--- src/rtl/opc8_pkg.sv ---
// Shared types and widths for the opc8 memory arbiter slice.
package opc8_pkg;

    localparam int WORD_W = 24;

    typedef enum logic [1:0] {
        ARB_IDLE     = 2'd0,
        ARB_BUSY_CPU = 2'd1,
        ARB_BUSY_DMA = 2'd2
    } arb_state_t;

    typedef enum logic {
        OWN_CPU = 1'b0,
        OWN_DMA = 1'b1
    } owner_t;

endpackage

--- src/rtl/opc8_wait_timer.sv ---
// Loadable down-counter that times the wait states of one memory access.
module opc8_wait_timer #(
    parameter int WAIT_STATES = 0
) (
    input  logic clk,
    input  logic reset_b,
    input  logic load,
    input  logic en,
    output logic done
);

    localparam int CW     = (WAIT_STATES > 0) ? $clog2(WAIT_STATES + 1) : 1;
    localparam int LOAD_I = (WAIT_STATES > 0) ? WAIT_STATES - 1 : 0;

    logic [CW-1:0] count;

    always_ff @(posedge clk or negedge reset_b) begin
        if (!reset_b) begin
            count <= '0;
        end else if (load) begin
            count <= CW'(LOAD_I);
        end else if (en && count != '0) begin
            count <= count - CW'(1);
        end
    end

    assign done = (count == '0);

endmodule

--- src/rtl/opc8_mem_arbiter.sv ---
// Shares one memory port between the opc8 CPU and a DMA requester, with
// configurable wait states and a bounded DMA burst while the CPU waits.
module opc8_mem_arbiter
    import opc8_pkg::*;
#(
    parameter int WAIT_STATES   = 0,
    parameter int MAX_DMA_BURST = 4
) (
    input  logic              clk,
    input  logic              reset_b,
    input  logic [WORD_W-1:0] cpu_address,
    input  logic [WORD_W-1:0] cpu_dout,
    input  logic              cpu_rnw,
    input  logic              cpu_vpa,
    input  logic              cpu_vda,
    output logic [WORD_W-1:0] cpu_din,
    output logic              cpu_clken,
    input  logic              dma_req,
    input  logic [WORD_W-1:0] dma_address,
    input  logic [WORD_W-1:0] dma_wdata,
    input  logic              dma_rnw,
    output logic              dma_ack,
    output logic [WORD_W-1:0] dma_rdata,
    output logic              mem_ce,
    output logic [WORD_W-1:0] mem_address,
    output logic [WORD_W-1:0] mem_wdata,
    output logic              mem_rnw,
    input  logic [WORD_W-1:0] mem_rdata,
    output logic [1:0]        dbg_state
);

    localparam bit       MULTI   = (WAIT_STATES > 0);
    localparam logic [7:0] MAX_CNT = 8'(MAX_DMA_BURST);

    arb_state_t        state;
    owner_t            owner;
    logic              cpu_req, dma_win, cpu_win, start, last;
    logic              cpu_done, dma_done, timer_done;
    logic [WORD_W-1:0] own_address, own_wdata;
    logic              own_rnw;
    logic [7:0]        dma_cnt;

    opc8_wait_timer #(.WAIT_STATES(WAIT_STATES)) u_timer (
        .clk     (clk),
        .reset_b (reset_b),
        .load    (start && MULTI),
        .en      (state != ARB_IDLE),
        .done    (timer_done)
    );

    // Arbitration only happens in IDLE; a started access owns memory until its last cycle.
    always_comb begin
        cpu_req  = cpu_vpa | cpu_vda;
        dma_win  = 1'b0;
        cpu_win  = 1'b0;
        if (state == ARB_IDLE) begin
            dma_win = dma_req && (!cpu_req || dma_cnt < MAX_CNT);
            cpu_win = !dma_win && cpu_req;
        end
        start    = dma_win | cpu_win;
        last     = (state == ARB_IDLE) ? !MULTI : timer_done;
        owner    = (state == ARB_BUSY_DMA || dma_win) ? OWN_DMA : OWN_CPU;
        cpu_done = last && (state == ARB_BUSY_CPU || cpu_win);
        dma_done = reset_b && last && (state == ARB_BUSY_DMA || dma_win);
    end

    always_comb begin
        mem_address = cpu_address;
        mem_wdata   = cpu_dout;
        mem_rnw     = cpu_rnw;
        if (state != ARB_IDLE) begin
            mem_address = own_address;
            mem_wdata   = own_wdata;
            mem_rnw     = own_rnw;
        end else if (owner == OWN_DMA) begin
            mem_address = dma_address;
            mem_wdata   = dma_wdata;
            mem_rnw     = dma_rnw;
        end
    end

    // Reset forces clken high so the CPU's clken-gated reset synchroniser keeps running.
    assign mem_ce    = reset_b && (state != ARB_IDLE || start);
    assign cpu_clken = !reset_b || !cpu_req || cpu_done;
    assign dma_ack   = dma_done;
    assign dma_rdata = mem_rdata;
    assign cpu_din   = mem_rdata;
    assign dbg_state = state;

    always_ff @(posedge clk or negedge reset_b) begin
        if (!reset_b) begin
            state       <= ARB_IDLE;
            own_address <= '0;
            own_wdata   <= '0;
            own_rnw     <= 1'b1;
            dma_cnt     <= '0;
        end else begin
            case (state)
                ARB_IDLE: begin
                    if (MULTI && start) begin
                        state       <= (owner == OWN_DMA) ? ARB_BUSY_DMA : ARB_BUSY_CPU;
                        own_address <= mem_address;
                        own_wdata   <= mem_wdata;
                        own_rnw     <= mem_rnw;
                    end
                end
                ARB_BUSY_CPU, ARB_BUSY_DMA: begin
                    if (timer_done) state <= ARB_IDLE;
                end
                default: state <= ARB_IDLE;
            endcase

            if (cpu_done) begin
                dma_cnt <= '0;
            end else if (dma_done) begin
                if (!cpu_req)              dma_cnt <= '0;
                else if (dma_cnt < MAX_CNT) dma_cnt <= dma_cnt + 8'd1;
            end
        end
    end

endmodule
--- config.mk ---
export PLATFORM = ihp-sg13g2
export DESIGN_NAME = opc8_mem_arbiter
export DESIGN_NICKNAME = d
export VERILOG_FILES = /design/src/rtl/opc8_pkg.sv /design/src/rtl/opc8_wait_timer.sv /design/src/rtl/opc8_mem_arbiter.sv
export SDC_FILE = /design/constraint.sdc
export NUM_CORES = 1
export LEC_CHECK = 0
export BUFFER_PORTS_ARGS = -buffer_cell sg13g2_buf_2
export CORE_MARGIN = 18
export CORE_UTILIZATION = 26
export CTS_BUF_LIST = sg13g2_buf_8
export CTS_CLUSTER_SIZE = 4
export DETAILED_ROUTE_END_ITERATION = 16
export PLACE_DENSITY = 0.79
export SLEW_MARGIN = 20
export SYNTH_ARGS = -nofsm -noshare
export SYNTH_HDL_FRONTEND = slang
export SYNTH_SLANG_ARGS = --single-unit
--- constraint.sdc ---
create_clock -name clk -period 0.9 [get_ports clk]
set_input_delay 0.18 -clock clk [delete_from_list [all_inputs] [get_ports clk]]
set_output_delay 0.18 -clock clk [all_outputs]
set_load 0.05 [all_outputs]
== After elaboration in Yosys (flattened, before gate mapping) ==
Index checks and enable logic that the tools add are counted.
Widths: inputs -> output; s select.
Storage, ports and cells
  register bits: 11
  latch bits: 0
  RAM bits: 0
  bits in read-only memories: 0
  input port bits: 127
  output and inout bits: 102
  logic and storage cells: 52
  memories: 0
Operators by class
  add/sub/neg operators: 2
  multiply operators: 0
  divide/modulo/power cells: 0
  order comparisons: 1
  eq/ne operators: 4
  shift-type cells: 0
  multiplexer cells: 16
  bitwise logic cells: 4
  reductions and logical operators: 22
Operator list (number)
  $mux 24: 4
  $mux 8: 4
  $add 8x1->8 const B: 1
  $lt 8x3->1 const B: 1
  $logic_and 1x1->1: 7
  $logic_or 1x1->1: 6
  $mux 1: 6
  $pmux 2 s2: 1
  $reduce_and 2->1: 2
  $reduce_bool 2->1: 2
  $logic_not 1->1: 3
  $ne 3x1->1 const B: 1
  $eq 2x1->1 const B: 1
  $eq 2x2->1 const B: 1
  $logic_not 2->1: 1
  $mux 2: 1
  $ne 2x2->1 const B: 1
  $not 1->1: 2
  $or 1x1->1: 2
  $reduce_or 2->1: 1
  $sub 1x1->1 const B: 1

== Longest topological paths before layout ==
Gate-level depths: netlist of the first run.
  word-level depth: 11
  depth in mapped cells: 5
  depth with buffers taken out: 3

== Worst setup path before layout of the first run ==
No wires, ideal clock.
  kind: reg-to-output
  from: register dma_cnt[2]
  to: output mem_address[0]
  data arrival time: 888 ps
  required time: 720 ps
  path slack: -168 ps
  cell stages (with the launch flop): 6
  buffers on the path: 2
  path through: dfrbpq_1 -> inv_8 -> o21ai_1 -> buf_8 -> buf_16 -> mux2_1
On the way
  word-level cells in the longest chain between the ends: 8
Ends and longest elaborated chain
  start: declaration: RTL line opc8_mem_arbiter.sv:41  | logic [7:0] dma_cnt;
  start signal: assignment: RTL line opc8_mem_arbiter.sv:117  | else if (dma_cnt < MAX_CNT) dma_cnt <= dma_cnt + 8'd1;
  $lt 8x3->1: RTL line opc8_mem_arbiter.sv:57  | dma_win = dma_req && (!cpu_req || dma_cnt < MAX_CNT);
  $logic_or 1x1->1: RTL line opc8_mem_arbiter.sv:57
  $logic_and 1x1->1: RTL line opc8_mem_arbiter.sv:57
  $mux 1: RTL line opc8_mem_arbiter.sv:56  | if (state == ARB_IDLE) begin
  $logic_or 1x1->1: RTL line opc8_mem_arbiter.sv:62  | owner = (state == ARB_BUSY_DMA || dma_win) ? OWN_DMA : OWN_CPU;
  $mux 1: RTL line opc8_mem_arbiter.sv:62
  $mux 24: RTL line opc8_mem_arbiter.sv:75  | end else if (owner == OWN_DMA) begin
  $mux 24: RTL line opc8_mem_arbiter.sv:71  | if (state != ARB_IDLE) begin
  end: declaration: RTL line opc8_mem_arbiter.sv:25  | output logic [WORD_W-1:0] mem_address,
No other way between the ends.

== Worst setup path in the final report of the first run ==
  from: register dma_cnt[2]
  to: output mem_wdata[19]
On the way
  word-level cells in the longest chain between the ends: 8
Ends and longest elaborated chain
  $lt 8x3->1: RTL line opc8_mem_arbiter.sv:57
  $logic_or 1x1->1: RTL line opc8_mem_arbiter.sv:57
  $logic_and 1x1->1: RTL line opc8_mem_arbiter.sv:57
  $mux 1: RTL line opc8_mem_arbiter.sv:56
  $logic_or 1x1->1: RTL line opc8_mem_arbiter.sv:62
  $mux 1: RTL line opc8_mem_arbiter.sv:62
  $mux 24: RTL line opc8_mem_arbiter.sv:75
  $mux 24: RTL line opc8_mem_arbiter.sv:71
  end: declaration: RTL line opc8_mem_arbiter.sv:26  | output logic [WORD_W-1:0] mem_wdata,
No other way between the ends.

==> results of run 1 <==
power breakdown:
part,switching (mW),internal [mW]
Sequential,0.00528,0.191
Combinational,0.531,0.669
Clock,0.0592,0.247
layout make-up:
class / count / area (sq um)
Clock inverter: 1 / 5.44
Tie cell: 2 / 14.5
Sequential cell: 3 / 149
Timing Repair Buffer: 180 / 2680
Multi-Input combinational cell: 71 / 1200
Fill cell: 353 / 2920
Clock buffer: 3 / 70.8
Inverter: 4 / 34.5
cell usage after synthesis, types with 2 or more instances:
master	count
buf_1	50
mux2_1	50
o21ai_1	7
buf_16	5
dfrbpq_1	3
inv_1	3
nand2_1	3
nand3_1	3
nor2b_1	2
tightest hold or removal path: cells and delay by family, from the launching register on:
kind	cells	cell delay [ns]
AOI/OAI and AO/OA	2	0.10
DFF	1	0.18
metal layers:
metal	wire length [microns]	track usage (%)	part of all wire, %	vias up
Metal4	111	0.292	1.2	0
Metal2	5380	20.1	59	559
Metal5	0	0	0	-
Metal3	3560	10.2	39	30
Metal1	-	-	-	672
worst min path at each step:
stage | endpoint | slack, ns | depth (start not counted) | from
floorplan | dma_cnt[0] | 0.28 | 0 | reset_b
global placement | dma_cnt[1] | 0.31 | 2 | dma_cnt[1]
detailed placement | dma_cnt[1] | 0.31 | 2 | dma_cnt[1]
CTS | dma_cnt[1] | 0.32 | 2 | dma_cnt[1]
global route | dma_cnt[1] | 0.34 | 2 | dma_cnt[1]
finish | dma_cnt[1] | 0.31 | 2 | dma_cnt[1]
kinds of logic after synthesis:
group | synth area share [%]
multiplexers | 47.7
buffers and inverters | 34.0
AND/OR/NAND/NOR | 6.39
AO/OA/AOI/OAI | 3.81
other | 0.381
flip-flops | 7.72
what timing repair did:
action | 4_1_cts | 5_1_grt
hold endpoints to repair | 0 | 0
setup endpoints to repair | 52 | 52
setup buffers | 3 | 4
resized for setup | 111 | 17
pin swaps | 1 | 5
per-stage QoR:
| stage | power, mW | setup slack, ns | cell area [sq um] | TNS [ns] | utilization [%] |
|---|---|---|---|---|---|
| 2_1_floorplan | 0.983 | -0.0964 | 2000 | -4.73 | - |
| 3_3_place_gp | 1.03 | -0.290 | 3020 | -12.76 | 42.7 |
| 3_5_place_dp | 1.05 | -0.329 | 3020 | -14.18 | 42.7 |
| 4_1_cts | 1.64 | -0.355 | 3930 | -16.28 | 55.7 |
| 5_1_grt | 1.76 | -0.413 | 4150 | -19.99 | 58.7 |
| 6_report | 1.70 | -0.337 | 4150 | -16.01 | 58.7 |
==> run summary, run 1 <==
Largest net degree at the start of global routing -> 9
Drt pass-1 iters -> 4
Setup WS post-layout -> -0.337 ns
Vias per cell -> 4.78
RSZ-0062 raised after global routing -> true
Max-slew violations -> 0
Number of global-route vias before repair -> 1378
Final Hold Vio Count -> 0
FF-to-FF End -> dma_cnt[1]
Max reg flops -> 3
Crit-path most repeated cell -> buf_8
GP Congestion -> 0.574
Area contributors post-synth -> mux2_1 48%, buf_1 19%, buf_16 12%
Worst setup path class -> reg -> out
Core area -> 7070 sq um
Worst EP arrival -> 1.06 ns
Ys flop type -> dfrbpq_1
I/O Pins -> 229
R2R cell count -> 6
Post-Route Skew -> 0.0000302 ns
Peak VDD IR -> 2.35 mV
Area of the die -> 14800 sq um
Die Ht -> 122 microns
Total of max-cap violations -> 0
Worst skew pair latency -> 0.12 ns
Crit-path leading delay family -> buffers and inverters
Post-Route WL -> 9060 microns
Status -> finished, violations left
Most common cell after layout, fill and taps aside -> buf_2
Pwr dens -> 410 nW/um^2
Hold Path Class -> reg -> reg
Placed cell count -> 254
# DRC -> 0
DP Wirelength -> 6750 microns
FMAX -> 0.808 GHz
Cells after Synth -> 135
Overflow after GRT -> 0
Finished Layout Cells -> 264
Most frequent cells in the layout -> 102 x buf_2, 64 x buf_8, 49 x mux2_2
Most flop-heavy register -> dma_cnt
Layout cell share with drive strength beyond 1 -> 86.0%
Die Width -> 122 microns
Critical Path Max Stage Delay -> 0.21 ns
Tcrit/Tclk final -> 137%
Worst-margin pin slew -> 0.169 ns
Violated checks -> setup timing
# setup viols final -> 51
Antenna violations before repair -> 0
H-Tree Level Count -> 1
Top cell type by total area after synthesis -> mux2_1
CP bufs+invs -> 4
Worst R2R Setup Slack -> 0.08 ns
WP depth -> 6
Starting DRT DRC Count -> 89
DR WL/cell -> 34.3 microns
Setup crit start kind -> flop
Hold WS -> 0.314 ns
CP startpoint -> dma_cnt[2]
Max-fanout violation count -> 0
Root Buffer -> buf_8
Leakage -> 250 nW
RR Startpoint -> dma_cnt[2]
Post-synth cell types -> 18
Worst setup EP type -> output port
Final Net Count -> 392
DRT antenna net count -> 0
Clk pin slew, worst setup/hold paths -> 0.02 ns
Initial Util -> 26.9%
First-pass GRT wire length -> 11400 microns
Yosys warns -> 1
Max-slew headroom -> 93.3%
Hold Buf Count CTS -> 0
Max stage delay cell, worst path -> dfrbpq_2
Final worst path period need -> 1.24 ns
Num CTS Buffers -> 3
Top-area cell type share of the netlist area -> 47.7%
Setup crit end -> mem_wdata[19]
Seq/Total Area, Yosys -> 7.72%
Syn_area_per_cell -> 14.1 sq um
Synthesized area -> 1900 sq um
Critical-path cell list -> inv_8 > o21ai_1 > buf_8 > buf_1 > mux2_2 > buf_8
Synthesized flop and latch total -> 3
Area grow syn2layout -> 118%
Worst-path maximum fanout -> 8
Gr usage total -> 7.36%
Placement row count -> 22
Clock tree buffer depth -> 2
CTS Sinks -> 3
Port Buf Inserts -> 154
Top flop regs -> dma_cnt: 3 flops
Tap cells -> 0
Ant. Diodes -> 0
CTS tree -> built
CP Data Required Time -> 0.72 ns
DR vias -> 1261
No activity file was read; power rests on OpenSTA's default activity.
==> inputs of run 2 (changes only) <==
Settings changed: CORE_MARGIN 18 to default, PLACE_DENSITY 0.79 to 0.75.
Clock period 0.9 ns to 1.6 ns, I/O delays scaled along.
==> run summary, run 2 (synthesis gave the netlist of run 1 again) <==
RSZ-0062 raised after global routing -> false
Core area -> 7070 sq um (unchanged)
Leakage -> 285 nW (+14%)
Gr usage total -> 5.96% (-1.4 points)
Root Buffer -> buf_8
Drt pass-1 iters -> 4 (unchanged)
Post-Route Skew -> 0.000122 ns (+0.0000917 ns)
Layout cell share with drive strength beyond 1 -> 67.2% (-19 points)
Top flop regs -> dma_cnt: 3 flops
Peak VDD IR -> 2.28 mV (-3.2%)
Tap cells -> 0 (unchanged)
FF-to-FF End -> dma_cnt[1]
FMAX -> 0.664 GHz
Num CTS Buffers -> 3 (unchanged)
Tot Pwr -> 0.732 mW (-57%)
Most frequent cells in the layout -> 158 x buf_2, 50 x mux2_1, 7 x o21ai_1
Clock tree buffer depth -> 2 (unchanged)
Pwr dens -> 251 nW/um^2 (-39%)
Worst skew pair latency -> 0.12 ns (about the same)
DP Wirelength -> 6500 microns (-3.8%)
Worst R2R Setup Slack -> 0.88 ns (+0.80 ns)
Antenna violations before repair -> 0 (unchanged)
Number of global-route vias before repair -> 1271 (-7.8%)
Max reg flops -> 3 (unchanged)
Number of fill cells -> 449 (+27%)
Dpl cell area -> 2840 sq um (-6.0%)
Area of the die -> 14500 sq um (-1.6%)
CTS Sinks -> 3 (unchanged)
First-pass GRT wire length -> 9420 microns (-18%)
Vias per cell -> 4.68 (-1.9%)
Wl on Metal2 -> 3760 microns (-30%)
Most flop-heavy register -> dma_cnt
Die Ht -> 121 microns (-0.82%)
TNS Setup -> 0 ns (+16.01 ns)
DR vias -> 1171 (-7.1%)
Max-slew violations -> 0 (unchanged)
Setup crit start kind -> primary input
Metal3 wire length -> 3120 microns (-12%)
Final Hold Vio Count -> 0 (unchanged)
RR Startpoint -> dma_cnt[2]
Worst setup path class -> in -> out
Die Width -> 121 microns (-0.82%)
# DRC -> 0 (unchanged)
Worst-margin pin slew -> 0.159 ns (-0.00935 ns)
Tcrit/Tclk final -> 94.1%
Largest net degree at the start of global routing -> 9 (unchanged)
Final Cell Area -> 2910 sq um (-30%)
Post-Route WL -> 6980 microns (-23%)
R2R cell count -> 3 (-3)
Setup crit end -> mem_address[7]
CTS tree -> built
Final worst path period need -> 1.51 ns
Max-fanout violation count -> 0 (unchanged)
Finished Layout Cells -> 250 (-5.3%)
Worst-path maximum fanout -> 8 (unchanged)
Clk pin slew, worst setup/hold paths -> 0.02 ns (about the same)
Status -> completed
Starting DRT DRC Count -> 39 (-56%)
Worst setup EP type -> output port
Ant. Diodes -> 0 (unchanged)
Initial Util -> 26.9% (unchanged)
Hold Path Class -> reg -> reg
GP Congestion -> 0.561 (-2.3%)
DR WL/cell -> 27.9 microns (-19%)
Max-slew headroom -> 93.7% (+0.37 points)
Overflow after GRT -> 0 (unchanged)
DRT antenna net count -> 0 (unchanged)
I/O Pins -> 229 (unchanged)
Area grow syn2layout -> 53.1%
Port Buf Inserts -> 154 (unchanged)
Total of max-cap violations -> 0 (unchanged)
Placed cell count -> 246 (-3.1%)
Worst EP arrival -> 1.19 ns (+0.13 ns)
Placement row count -> 22 (unchanged)
CP startpoint -> cpu_vpa
Final Net Count -> 378 (-3.6%)
Most common cell after layout, fill and taps aside -> buf_2
Metal4 wire len -> 102 microns (-8.1%)
# setup viols final -> 0 (-100%)
CP Data Required Time -> 1.28 ns (+0.56 ns)
H-Tree Level Count -> 1 (unchanged)
## run 2: what timing repair did
action,CTS,global route
endpoints found under the setup margin,0,7
hold buffers,0,0
resized for setup,0,1
setup buffers,0,0
## run 2: report_power, final
part	internal, mW	switching [mW]
sequential	0.107	0.00285
clock	0.139	0.0348
combinational	0.192	0.256
total	0.438	0.294
## run 2: metal layers
metal / part of all wire (%) / global-route usage (%) / vias to the layer above
Metal2: 54 / 14.8 / 508
Metal3: 45 / 9.40 / 24
Metal4: 1.5 / 0.330 / 0
Metal5: 0 / 0 / -
Metal1: - / - / 639
## run 2: layout make-up
class | count | area (sq um) | share of cell area [%]
clock buffer | 3 | 70.8 | 2.43
clock inverter | 1 | 5.44 | 0.187
inverter | 4 | 34.5 | 1.18
multi-input combinational | 71 | 1100 | 37.8
sequential | 3 | 147 | 5.04
tie | 2 | 14.5 | 0.498
timing repair buffer | 166 | 1540 | 52.9
## run 2: worst min path at each step
stage	startpoint	endpoint	slack, ns	depth (start not counted)
after floorplan	dma_cnt[1]	dma_cnt[1]	0.29	2
after detailed placement	dma_cnt[1]	dma_cnt[1]	0.31	2
after global routing	dma_cnt[1]	dma_cnt[1]	0.35	2
final	dma_cnt[1]	dma_cnt[1]	0.32	2
after global placement	dma_cnt[1]	dma_cnt[1]	0.31	2
after CTS	dma_cnt[1]	dma_cnt[1]	0.31	2
## run 2: worst max-delay path, stage by stage
cell	delay (ns)
buf_2	0.07
nor2_2	0.04
o21ai_1	0.15
buf_8	0.13
buf_8	0.09
buf_8	0.09
mux2_1	0.16
buf_2	0.14
## run 2: per-stage QoR
step	utilization [%]	hold WS, ns	setup slack (ns)
final	41.2	0.316	0.0941
after global routing	41.2	0.346	0.00248
after CTS	41.2	0.314	0.0297
after detailed placement	40.1	0.309	0.0371
after global placement	40.1	0.314	0.0785
after floorplan	-	0.290	0.267
==> inputs of run 3 (changes only) <==
Clock period 1.6 ns to 1.4 ns, I/O delays scaled along.
==> run summary, run 3 (synthesis gave the netlist of run 1 again) <==
Status -> completed
DRT antenna net count -> 0 (unchanged)
Most common cell after layout, fill and taps aside -> buf_2
CP Data Required Time -> 1.12 ns (-0.16 ns)
Root Buffer -> buf_8
CTS Sinks -> 3 (unchanged)
Die Ht -> 121 microns (unchanged)
DR vias -> 1231 (+5.1%)
Clk pin slew, worst setup/hold paths -> 0.02 ns (about the same)
Hold path depth -> 2 (unchanged)
CTS tree -> built
Worst-path maximum fanout -> 8 (unchanged)
Tap cells -> 0 (unchanged)
Overflow after GRT -> 0 (unchanged)
Largest net degree at the start of global routing -> 9 (unchanged)
I/O Pins -> 229 (unchanged)
Worst R2R Setup Slack -> 0.69 ns (-0.19 ns)
Final Util -> 47.1% (+5.9 points)
Number of global-route vias before repair -> 1331 (+4.7%)
Critical-path cell list -> inv_8 > o21ai_1 > buf_8 > buf_16 > buf_16 > mux2_1 > buf_8
Worst-margin pin slew -> 0.168 ns (+0.00850 ns)
Hold Path Class -> reg -> reg
Crit-path leading delay family -> buffers and inverters
TNS Setup -> 0 ns (unchanged)
Most flop-heavy register -> dma_cnt
Placement row count -> 22 (unchanged)
Tcrit/Tclk final -> 98.1%
R2R cell count -> 3 (unchanged)
Peak VDD IR -> 1.33 mV (-42%)
RSZ-0062 raised after global routing -> true
FMAX -> 0.728 GHz
Worst setup EP type -> output port
CP bufs+invs -> 5 (unchanged)
FF-to-FF End -> dma_cnt[1]
Port Buf Inserts -> 154 (unchanged)
Area of the die -> 14500 sq um (unchanged)
Vias per cell -> 4.68 (about the same)
Gr usage total -> 6.10% (+0.14 points)
Die Width -> 121 microns (unchanged)
Dpl cell area -> 2900 sq um (+2.2%)
Post-Route WL -> 7460 microns (+6.9%)
Top flop regs -> dma_cnt: 3 flops
Antenna violations before repair -> 0 (unchanged)
DP Wirelength -> 6570 microns (+1.1%)
Most frequent cells in the layout -> 131 x buf_2, 50 x mux2_1, 21 x buf_4
Wl on Metal2 -> 4240 microns (+13%)
Clock tree buffer depth -> 2 (unchanged)
# setup viols final -> 0 (unchanged)
Drt pass-1 iters -> 4 (unchanged)
Max-slew violations -> 0 (unchanged)
Pwr dens -> 271 nW/um^2 (+7.9%)
DR WL/cell -> 28.4 microns (+1.6%)
Post-place setup slack -> -0.0265 ns (-0.0636 ns)
H-Tree Level Count -> 1 (unchanged)
Metal3 wire length -> 3150 microns (+1.1%)
Setup WS post-layout -> 0.0265 ns (-0.0676 ns)
Num CTS Buffers -> 3 (unchanged)
Ant. Diodes -> 0 (unchanged)
Initial Util -> 26.9% (unchanged)
Worst skew pair latency -> 0.12 ns (about the same)
Layout cell share with drive strength beyond 1 -> 65.0% (-2.2 points)
Leakage -> 268 nW (-6.1%)
Final Net Count -> 391 (+3.4%)
Max-slew headroom -> 93.3% (-0.34 points)
Hold Path End -> dma_cnt[1]
Worst EP arrival -> 1.09 ns (-0.10 ns)
Metal4 wire len -> 67 microns (-34%)
Hold WS -> 0.327 ns (+0.0109 ns)
Total of max-cap violations -> 0 (unchanged)
Post-Route Skew -> 0.000253 ns (+0.000131 ns)
Hold Buf Count CTS -> 0 (unchanged)
Core area -> 7070 sq um (unchanged)
Starting DRT DRC Count -> 42 (+7.7%)
Final worst path period need -> 1.37 ns
Max stage delay cell, worst path -> dfrbpq_2
GP Congestion -> 0.562 (+0.12%)
RR Startpoint -> dma_cnt[2]
Max reg flops -> 3 (unchanged)
Final Cell Area -> 3330 sq um (+14%)
# DRC -> 0 (unchanged)
WP depth -> 7 (-1)
Setup crit start kind -> flop
Area grow syn2layout -> 75.0%
HP Start -> dma_cnt[1]
Final Hold Vio Count -> 0 (unchanged)
Critical Path Max Stage Delay -> 0.22 ns (+0.06 ns)
First-pass GRT wire length -> 9730 microns (+3.2%)
Max-fanout violation count -> 0 (unchanged)
Worst setup path class -> reg -> out
[run 3: cell count changes in the layout (fill, tap and decap cells not counted)]
cell / before / now
buf_4: 0 / 21
buf_16: 0 / 4
dfrbpq_1: 3 / 2
dfrbpq_2: 0 / 1
buf_8: 6 / 10
buf_1: 5 / 16
buf_2: 158 / 131
[run 3: worst min-delay path, cell delays in order (launching register included)]
cell and delay [ns]:
dfrbpq_1 0.18, o21ai_1 0.05, o21ai_1 0.05
[run 3: timing repair]
action                                  in CTS  in global routing
setup buffers                                1                 10
endpoints found under the setup margin      25                 28
gates resized for setup                     19                 16
pin swaps                                    1                  2
[run 3: layout make-up]
class | instances | area (sq um)
clock buffers | 3 | 70.8
repair buffers | 179 | 1960
clock inverters | 1 | 5.44
multi-input cells | 71 | 1100
inverters | 4 | 34.5
fillers | 434 | 3730
tie cells | 2 | 14.5
flip-flops and latches | 3 | 149
[run 3: where the power goes]
group | switching, mW | internal, mW | total (mW)
clock | 0.0391 | 0.159 | 0.198
sequential | 0.00334 | 0.123 | 0.126
combinational | 0.306 | 0.274 | 0.580
[run 3: worst max-delay path by stage]
stage	from	to	slack [ns]
floorplan	cpu_vpa	dma_ack	0.15
global placement	cpu_vpa	mem_wdata[0]	0.007
detailed placement	cpu_vpa	mem_wdata[4]	-0.03
CTS	cpu_vpa	mem_wdata[3]	0.0009
global route	dma_cnt[2]	mem_wdata[3]	-0.03
finish	dma_cnt[2]	mem_wdata[3]	0.03
[run 3: metal layers]
| layer | vias to the layer above | GRT usage (%) | share of wire [%] |
|---|---|---|---|
| Metal5 | - | 0 | 0 |
| Metal4 | 0 | 0.330 | 0.90 |
| Metal3 | 22 | 9.50 | 42 |
| Metal2 | 541 | 15.3 | 57 |
| Metal1 | 668 | - | - |
[run 3: through the flow]
| stage | std cells | total power, mW |
|---|---|---|
| CTS | 253 | 0.874 |
| global route | 263 | 0.938 |
| detailed placement | 248 | 0.651 |
| floorplan | 136 | 0.610 |
| global placement | 248 | 0.644 |
| finish | 263 | 0.904 |
